===== config.mk =====
export PLATFORM = asap7
export DESIGN_NAME = ysyx_22040895_lsu
export DESIGN_NICKNAME = d
export VERILOG_FILES = /design/src/rtl/ysyx_22040895_lsu.sv
export SDC_FILE = /design/constraint.sdc
export NUM_CORES = 1
export LEC_CHECK = 0
export BUFFER_PORTS_ARGS = -buffer_cell BUFx2_ASAP7_75t_R
export CORE_UTILIZATION = 56
export CORNER = WC
export DETAILED_ROUTE_END_ITERATION = 7
export PLACE_DENSITY = 0.83
export SYNTH_ARGS = -nofsm -noshare
export SYNTH_HDL_FRONTEND = slang
export SYNTH_SLANG_ARGS = --single-unit

===== constraint.sdc =====
# times in ps, capacitances in fF
create_clock -name clk -period 590 [get_ports clk]
set_clock_uncertainty 15 [all_clocks]
set_input_delay 118 -clock clk [delete_from_list [all_inputs] [get_ports clk]]
set_output_delay 118 -clock clk [all_outputs]
set_load 5 [all_outputs]

===== src/rtl/ysyx_22040895_lsu.sv =====
// ysyx_22040895_lsu -- load/store unit between EXU and WBU.
//
// Takes one op at a time from EXU, issues at most one memory transaction on
// a valid/ready request bus, then aligns and extends load data. The 64-bit
// writeback value goes to WBU through a valid/ready output handshake.
//
// Ports
//   clk, rst        clock (rising edge), synchronous active-high reset
//   in_valid_i      EXU presents an op
//   in_ready_o      LSU can accept an op (IDLE only)
//   sl_i            00 pass-through, 01 load, 10 store, 11 treated as pass-through
//   size_i          00 byte, 01 half, 10 word, 11 dword
//   unsigned_i      zero-extend (1) or sign-extend (0) loads
//   result_i        EXU result: address for load/store, writeback value otherwise
//   mdata_i         store data, low bytes significant
//   mem_req_o       memory request valid, held until mem_gnt_i
//   mem_gnt_i       memory accepts the request
//   mem_we_o        1 store, 0 load
//   mem_addr_o      8-byte aligned address
//   mem_wdata_o     store data shifted into its byte lanes
//   mem_wmask_o     byte strobes
//   mem_rvalid_i    one-cycle response (load data or store ack)
//   mem_rdata_i     aligned 8-byte load data
//   out_valid_o     writeback value valid, held until out_ready_i
//   out_ready_i     WBU accepts
//   out_data_o      extended load data, result_i for pass-through, 0 for store
//   err_o           qualifies out_valid_o: misaligned access or response timeout

module ysyx_22040895_lsu #(
    parameter int unsigned TIMEOUT_W = 8
) (
    input  logic        clk,
    input  logic        rst,
    input  logic        in_valid_i,
    output logic        in_ready_o,
    input  logic [1:0]  sl_i,
    input  logic [1:0]  size_i,
    input  logic        unsigned_i,
    input  logic [63:0] result_i,
    input  logic [63:0] mdata_i,
    output logic        mem_req_o,
    input  logic        mem_gnt_i,
    output logic        mem_we_o,
    output logic [63:0] mem_addr_o,
    output logic [63:0] mem_wdata_o,
    output logic [7:0]  mem_wmask_o,
    input  logic        mem_rvalid_i,
    input  logic [63:0] mem_rdata_i,
    output logic        out_valid_o,
    input  logic        out_ready_i,
    output logic [63:0] out_data_o,
    output logic        err_o
);

    typedef enum logic [1:0] {
        S_IDLE,
        S_REQ,
        S_WAIT,
        S_DONE
    } state_t;

    // Last WAIT count before giving up: 2**TIMEOUT_W-1 WAIT cycles in total.
    localparam logic [TIMEOUT_W-1:0] CNT_LAST = {{(TIMEOUT_W-1){1'b1}}, 1'b0};

    state_t state, state_next;

    logic                 is_load, is_store, is_mem, misaligned, accept, timeout_hit;
    logic [7:0]           base_mask;
    logic [1:0]           size_q;
    logic                 unsigned_q, store_q;
    logic [2:0]           off_q;
    logic [TIMEOUT_W-1:0] wait_cnt;
    logic [63:0]          lane, load_ext;

    assign in_ready_o  = (state == S_IDLE);
    assign accept      = in_valid_i & in_ready_o;
    assign is_load     = (sl_i == 2'b01);
    assign is_store    = (sl_i == 2'b10);
    assign is_mem      = is_load | is_store;
    assign timeout_hit = (wait_cnt == CNT_LAST);

    always_comb begin
        misaligned = 1'b0;
        base_mask  = 8'h01;
        case (size_i)
            2'b00: begin misaligned = 1'b0;                   base_mask = 8'h01; end
            2'b01: begin misaligned = result_i[0];            base_mask = 8'h03; end
            2'b10: begin misaligned = |result_i[1:0];         base_mask = 8'h0F; end
            default: begin misaligned = |result_i[2:0];       base_mask = 8'hFF; end
        endcase
    end

    // Load alignment: shift the addressed byte lane down, truncate, extend.
    always_comb begin
        lane     = mem_rdata_i >> {off_q, 3'b000};
        load_ext = lane;
        case (size_q)
            2'b00: load_ext = unsigned_q ? {56'd0, lane[7:0]}  : {{56{lane[7]}},  lane[7:0]};
            2'b01: load_ext = unsigned_q ? {48'd0, lane[15:0]} : {{48{lane[15]}}, lane[15:0]};
            2'b10: load_ext = unsigned_q ? {32'd0, lane[31:0]} : {{32{lane[31]}}, lane[31:0]};
            default: load_ext = lane;
        endcase
    end

    always_comb begin
        state_next = state;
        case (state)
            S_IDLE: begin
                if (accept) begin
                    if (is_mem && !misaligned) state_next = S_REQ;
                    else                       state_next = S_DONE;
                end
            end
            S_REQ: begin
                if (mem_gnt_i) state_next = S_WAIT;
            end
            S_WAIT: begin
                if (mem_rvalid_i || timeout_hit) state_next = S_DONE;
            end
            S_DONE: begin
                if (out_ready_i) state_next = S_IDLE;
            end
            default: state_next = S_IDLE;
        endcase
    end

    always_ff @(posedge clk) begin
        if (rst) begin
            state       <= S_IDLE;
            mem_req_o   <= 1'b0;
            mem_we_o    <= 1'b0;
            mem_addr_o  <= '0;
            mem_wdata_o <= '0;
            mem_wmask_o <= '0;
            out_valid_o <= 1'b0;
            out_data_o  <= '0;
            err_o       <= 1'b0;
            wait_cnt    <= '0;
            size_q      <= '0;
            unsigned_q  <= 1'b0;
            store_q     <= 1'b0;
            off_q       <= '0;
        end else begin
            state <= state_next;
            case (state)
                S_IDLE: begin
                    if (accept) begin
                        size_q     <= size_i;
                        unsigned_q <= unsigned_i;
                        store_q    <= is_store;
                        off_q      <= result_i[2:0];
                        wait_cnt   <= '0;
                        if (is_mem && !misaligned) begin
                            mem_req_o   <= 1'b1;
                            mem_we_o    <= is_store;
                            mem_addr_o  <= {result_i[63:3], 3'b000};
                            mem_wdata_o <= mdata_i << {result_i[2:0], 3'b000};
                            mem_wmask_o <= base_mask << result_i[2:0];
                        end else begin
                            out_valid_o <= 1'b1;
                            err_o       <= is_mem;
                            out_data_o  <= is_mem ? 64'd0 : result_i;
                        end
                    end
                end
                S_REQ: begin
                    if (mem_gnt_i) mem_req_o <= 1'b0;
                end
                S_WAIT: begin
                    wait_cnt <= wait_cnt + 1'b1;
                    // Response takes priority over a timeout in the same cycle.
                    if (mem_rvalid_i) begin
                        out_valid_o <= 1'b1;
                        err_o       <= 1'b0;
                        out_data_o  <= store_q ? 64'd0 : load_ext;
                    end else if (timeout_hit) begin
                        out_valid_o <= 1'b1;
                        err_o       <= 1'b1;
                        out_data_o  <= '0;
                    end
                end
                S_DONE: begin
                    if (out_ready_i) begin
                        out_valid_o <= 1'b0;
                        err_o       <= 1'b0;
                    end
                end
                default: ;
            endcase
        end
    end

endmodule


==> results.sh, run 1 <==
export IMPL_layout_drive_gt1_share_pct=46.4
export IMPL_relSlewSlack_pct=13.6
export IMPL_fin_ws_ps=29.5
export IMPL_cts_buffers=29
export IMPL_grtUsageTotal_pct=15.4
export IMPL_routedWlPerCell_um=2.68
export IMPL_finalHoldViolCount=0
export IMPL_hold_path_end="mem_addr_o[63]"
export IMPL_drc=0
export IMPL_clock_latency_ps=150
export IMPL_port_buffers=404
export IMPL_cts_resized=0
export IMPL_async_flop_share_pct=0
export IMPL_synth_seq_area_share_pct=28.8
export IMPL_avgSynthCellArea_um2=0.113
export IMPL_reg2reg_depth=7
export IMPL_ant_nets=0
export IMPL_ys_flop_type="DFFHQNx1"
export IMPL_final_cell_mix="BUFx2, INVx1, OA211x2, DFFHQNx1, AO21x1"
export IMPL_dr_first_iter_drc_count=722
export IMPL_r2r_start="off_q[0]"
export IMPL_core_area_um2=390
export IMPL_route_final_wire_length_mm=6.45
export IMPL_worstPathRequired_ps=703
export IMPL_die_h_um=21.8
export IMPL_finalSetupViolCount=0
export IMPL_path_max_fanout=40
export IMPL_seq_area_um2=63.6
export IMPL_diodes=0
export IMPL_r2r_end="out_data_o[38]"
export IMPL_hold_path_depth=2
export IMPL_arrival_ps=674
export IMPL_design_die_area_um2=477
export IMPL_clk_pin_slew_ps=24
export IMPL_nNetsFinal=2439
export IMPL_dr_pass1_iters=7
export IMPL_cts_sinks=218
export IMPL_wl_m4_mm=1.02
export IMPL_irDropWorstVdd_v=0.00214
export IMPL_netlist_top_cells_area="DFFHQNx1, OA211x2, BUFx2"
export IMPL_yosysTopAreaCell="DFFHQNx1"
export IMPL_hold_start="result_i[63]"
export IMPL_grt_overflow_total=0
export IMPL_end_kind="flip-flop"
export IMPL_maxSlewViolCount=0
export IMPL_fmax_mhz=1780
export IMPL_clockBufferDepth=3
export IMPL_ff2ff_setup_slack_ps=29
export IMPL_period_share_pct=95.0
export IMPL_rsz0062_at_grt="false"
export IMPL_powerDensity_mw_per_mm2=5040
export IMPL_grt_pass1_vias=17174
export IMPL_synthCells=1943
export IMPL_ys_types=33
export IMPL_final_common_cell="BUFx2"
export IMPL_cts_tree="done"
export IMPL_m3_length_mm=2.93
export IMPL_initial_utilization_pct=56.6
export IMPL_rows=73
export IMPL_n_fill_cell=1990
export IMPL_fp_dieW_um=21.8
export IMPL_hold_class="input pin to flip-flop"
export IMPL_fin_crit_ps=561
export IMPL_place_gp_congestion=0.650
export IMPL_cts_htree_levels=1
export IMPL_cp_start_kind="flip-flop"
export IMPL_grt_pass1_wl_mm=9.46
export IMPL_post_place_ws_ps=13.9
export IMPL_wl_m2_mm=2.10
export IMPL_tightest_slew_ps=277
export IMPL_viasPerCell=8.19
export IMPL_maxCapViolCount=0
export IMPL_status="complete, no violations"
export IMPL_tns_ps=0
export IMPL_multi_input_area_um2=125
export IMPL_ioPinCount=408
export IMPL_synth_warnings=1
export IMPL_syn_area_um2=220
export IMPL_grt_max_degree=117
export IMPL_via_count=19692
export IMPL_ys_ff_latch=218
export IMPL_hpwl_mm=4.79
export IMPL_path_class="flip-flop to flip-flop"
export IMPL_synth_top_area_share_pct=28.8
export IMPL_p_leak_nw=3200
export IMPL_cts_root_buf="BUFx4"
export IMPL_area_growth_pct=14.8
==> cell type report <==
cell class	instances	area share, %
clock buffers	47	2.83
well taps	146	1.68
repair buffers	530	16.0
tie cells	3	0.0518
flip-flops and latches	218	25.1
multi-input cells	1179	49.3
clock inverters	5	0.156
inverters	275	4.81
==> synthesized netlist by cell type (2+ instances only) <==
library cell,instances
AO221x1,12
AO32x1,24
BUFx2,257
OR2x2,11
NAND2x1,157
AOI22x1,12
DFFHQNx1,218
OR4x1,30
OA21x2,70
AO21x1,190
AND3x1,47
INVx1,273
AND2x2,95
OR3x1,73
OAI21x1,21
AO211x2,8
OA31x2,17
XOR2x2,2
BUFx3,12
AOI211x1,44
AO22x1,25
NOR2x1,44
OA211x2,248
AO222x2,4
AOI21x1,40
INVx2,2
==> worst max-delay path, cell delays in order, from the launching register on <==
cell and delay, ps:
DFFHQNx3 135, INVx3 37, BUFx6f 60, AO21x1 39, AO32x1 46, OA21x2 39
OA31x2 90, OA31x2 69
==> metal layers <==
metal	global-route usage, %	part of all wire, %	up-vias
M7	0	0	-
M6	0	0.093	0
M5	5.53	6.1	8
M4	5.00	16	348
M3	29.5	45	1992
M2	35.3	33	10113
M1	-	-	7231
==> per-stage QoR <==
step	power (mW)	hold WS [ps]	utilization [%]	cell area, um^2	std cells
6_report	1.28	14.3	65.0	253	2403
5_1_grt	1.31	2.85	65.0	253	2403
4_1_cts	1.27	0.0860	64.3	250	2365
3_5_place_dp	0.960	70.1	61.9	241	2289
3_3_place_gp	0.955	70.8	61.9	241	2289
2_1_floorplan	0.862	67.5	-	220	1945
==> state kept, by name, indices dropped and copies added (netlist names) <==
register	count
out_data_o	64
out_valid_o	1
err_o	1
mem_req_o	1
state	2
wait_cnt	8
store_q	1
mem_wdata_o	64
mem_addr_o	61
unsigned_q	1
mem_wmask_o	8
size_q	2
mem_we_o	1
off_q	3
==> power by group <==
part / internal [mW] / switching, mW / total, mW / leakage [nW]
Clock: 0.180 / 0.135 / 0.315 / 138
Combinational: 0.231 / 0.295 / 0.528 / 2480
Sequential: 0.408 / 0.0247 / 0.433 / 576
Total: 0.819 / 0.455 / 1.28 / 3200
==> worst max path at each step <==
stage                     start  slack [ps]               to
global route           off_q[0]          16   out_data_o[39]
floorplan             size_i[0]          57   out_data_o[40]
CTS                    off_q[0]          28   out_data_o[58]
global placement    result_i[0]          20  mem_wdata_o[55]
finish                 off_q[0]          29   out_data_o[38]
detailed placement  result_i[0]          14  mem_wdata_o[54]
==> cell families after synthesis <==
group | Yosys count | synth area share (%)
AOI/OAI and AO/OA | 717 | 38.0
other | 1 | 0.0198
DFF | 218 | 28.8
and+or+nand+nor | 460 | 18.5
buffers and inverters | 545 | 14.5
xor gates and xnor gates | 2 | 0.146
==> what timing repair did <==
| item | in CTS | in global routing |
|---|---|---|
| setup buffers | 0 | 0 |
| hold endpoints to repair | 24 | 38 |
| hold buffers | 24 | 38 |
Power figures use the tool's default switching activity.
==> run 2: changes to the inputs <==
--- a/config.mk
+++ b/config.mk
@@ -9,4 +9,5 @@
 export CORE_UTILIZATION = 56
 export CORNER = WC
+export CTS_CLUSTER_SIZE = 28
 export DETAILED_ROUTE_END_ITERATION = 7
 export PLACE_DENSITY = 0.83
==> constraint.sdc (replaced) <==
# times in ps, capacitances in fF
create_clock -name clk -period 590 [get_ports clk]
set_clock_uncertainty 15 [all_clocks]
set_input_delay 0 -clock clk [delete_from_list [all_inputs] [get_ports clk]]
set_output_delay 0 -clock clk [all_outputs]
set_load 5 [all_outputs]
==> run 2 against run 1 <==
Against the previous run:
- final cell count is 27% higher
- global-route usage is 2.2 points higher
- total power is 5.6% higher
- combinational power is 16% higher
- via count is 23% higher
- clock-buffer cell count is 3 higher
- register-to-register slack worse by 20 ps
- final area is 18% higher
- critical path depth is 2 higher
- fmax is 3.4% lower
- flip-flop and latch count stayed put
- sequential share of layout area is 3.9 points lower
==> results.sh, run 2 (same netlist as run 1, synthesis figures left out) <==
export IMPL_rows=73
export IMPL_seq_area_um2=63.6
export IMPL_reg_largest_list="mem_wdata_o x64, out_data_o x64, mem_addr_o x61"
export IMPL_cts_buffers=28
export IMPL_ant_nets=0
export IMPL_cp_endpoint="out_data_o[47]"
export IMPL_port_buffers=404
export IMPL_busiest_layer="M2"
export IMPL_finalHoldViolCount=0
export IMPL_period_share_pct=98.4
export IMPL_maxSlewViolCount=0
export IMPL_post_place_ws_ps=46.9
export IMPL_area_growth_pct=35.8
export IMPL_core_area_um2=390
export IMPL_via_count=24143
export IMPL_relSlewSlack_pct=11.8
export IMPL_finalSetupViolCount=0
export IMPL_final_cell_mix="BUFx2, INVx1, OA211x2, DFFHQNx1, AO21x1"
export IMPL_r2r_start="wait_cnt[6]"
export IMPL_cts_resized=0
export IMPL_design_die_area_um2=477
export IMPL_grt_max_degree=116
export IMPL_clk_pin_slew_ps=24
export IMPL_fp_dieW_um=21.8
export IMPL_dr_pass1_iters=4
export IMPL_ioPinCount=408
export IMPL_grt_pass1_wl_mm=10.8
export IMPL_cts_htree_levels=1
export IMPL_worstPathRequired_ps=718
export IMPL_irDropWorstVdd_v=0.00192
export IMPL_drc=0
export IMPL_multi_input_area_um2=125
export IMPL_grt_overflow_total=0
export IMPL_dr_first_iter_drc_count=848
export IMPL_slowest_stage="DFFHQNx1"
export IMPL_hold_class="input pin to flip-flop"
export IMPL_die_h_um=21.8
export IMPL_grt_pass1_vias=19996
export IMPL_tns_ps=0
export IMPL_critPathMaxStageDelay_ps=94
export IMPL_grt_use_m2_pct=37.7
export IMPL_grt_use_m3_pct=35.6
export IMPL_status="complete, no violations"
export IMPL_cts_tree="done"
export IMPL_cp_cell_sequence="OR4x1, OR5x1, AO211x2, BUFx6f, BUFx6f, AO21x1, OA211x2, OA21x2, BUFx2"
export IMPL_end_kind="flip-flop"
export IMPL_r2r_end="out_data_o[47]"
export IMPL_maxCapViolCount=0
export IMPL_cts_root_buf="BUFx4"
export IMPL_grtUsageTotal_pct=17.6
export IMPL_path_max_fanout=39
export IMPL_hpwl_mm=4.74
export IMPL_n_fill_cell=1510
export IMPL_fmax_mhz=1720
export IMPL_route_final_wire_length_mm=8.19
export IMPL_routedWlPerCell_um=2.69
export IMPL_grtUsagem4_pct=5.66
export IMPL_cp_common_cell="BUFx6f"
export IMPL_p_leak_nw=3980
export IMPL_cts_sinks=218
export IMPL_rsz0062_at_grt="false"
export IMPL_startpoint="wait_cnt[6]"
export IMPL_ff2ff_setup_slack_ps=10
export IMPL_diodes=0
export IMPL_tightest_slew_ps=282
export IMPL_place_gp_congestion=0.653
export IMPL_nNetsFinal=3085
export IMPL_fin_ws_ps=9.69
export IMPL_viasPerCell=7.92
export IMPL_arrival_ps=709
export IMPL_layout_drive_gt1_share_pct=58.3
export IMPL_powerDensity_mw_per_mm2=4500
export IMPL_final_common_cell="BUFx2"
export IMPL_clockBufferDepth=3
export IMPL_clock_latency_ps=153
export IMPL_fin_crit_ps=580
export IMPL_cp_start_kind="flip-flop"
export IMPL_reg2reg_depth=9
export IMPL_initial_utilization_pct=56.6
export IMPL_path_class="flip-flop to flip-flop"
==> run 2: cell count changes in the layout (fill, tap and decap cells not counted), sizes merged <==
cell	change
BUF	+650
INV	-4
==> run 2: cell type report <==
class	count	area share (%)
repair buffers	1177	29.2
clock buffers	50	2.31
multi-input cells	1179	41.7
flip-flops and latches	218	21.3
tie cells	3	0.0438
well taps	146	1.42
inverters	275	4.07
clock inverters	1	0.0244
==> run 2: critical path, delay by kind of cell (launching register included) <==
| kind | cells | cell delay (ps) |
|---|---|---|
| DFF | 1 | 94 |
| AOI/OAI and AO/OA | 4 | 180 |
| buffers and inverters | 3 | 110 |
| and+or+nand+nor | 2 | 154 |
==> run 2: layer usage <==
metal	wire length [um]	vias to the layer above
M1	-	8523
M2	2210	12031
M3	4010	2989
M4	1360	584
M5	598	11
M6	2	5
M7	7	-
==> run 2: how the worst min path moves through the flow <==
stage	start	to	slack (ps)	cells past startpoint
2_1_floorplan	result_i[27]	out_data_o[27]	2	2
3_3_place_gp	result_i[27]	out_data_o[27]	35	3
3_5_place_dp	out_ready_i	out_valid_o	35	3
4_1_cts	result_i[1]	out_data_o[1]	-87	3
5_1_grt	mem_rdata_i[30]	out_data_o[22]	0.4	6
6_report	mem_rdata_i[30]	out_data_o[22]	6	6
==> run 2: power breakdown <==
group          internal, mW  switching (mW)
Combinational         0.287           0.323
Clock                 0.166           0.133
Sequential            0.408          0.0268
Total                 0.861           0.483
==> run 2: metrics by stage <==
stage	hold WS (ps)	util (%)	instance area, um^2	total power [mW]	std cells
finish	5.92	76.8	299	1.35	3049
global route	0.369	76.8	299	1.37	3049
CTS	-87.1	71.9	280	1.29	2789
detailed placement	35.4	61.4	239	0.952	2271
global placement	35.0	61.4	239	0.946	2271
floorplan	1.71	-	220	0.862	1945
==> run 2: repair_timing <==
| action | in CTS | in global routing |
|---|---|---|
| setup endpoints to repair | 0 | 20 |
| hold endpoints to repair | 214 | 97 |
| setup buffers | 0 | 2 |
| hold buffers | 467 | 258 |
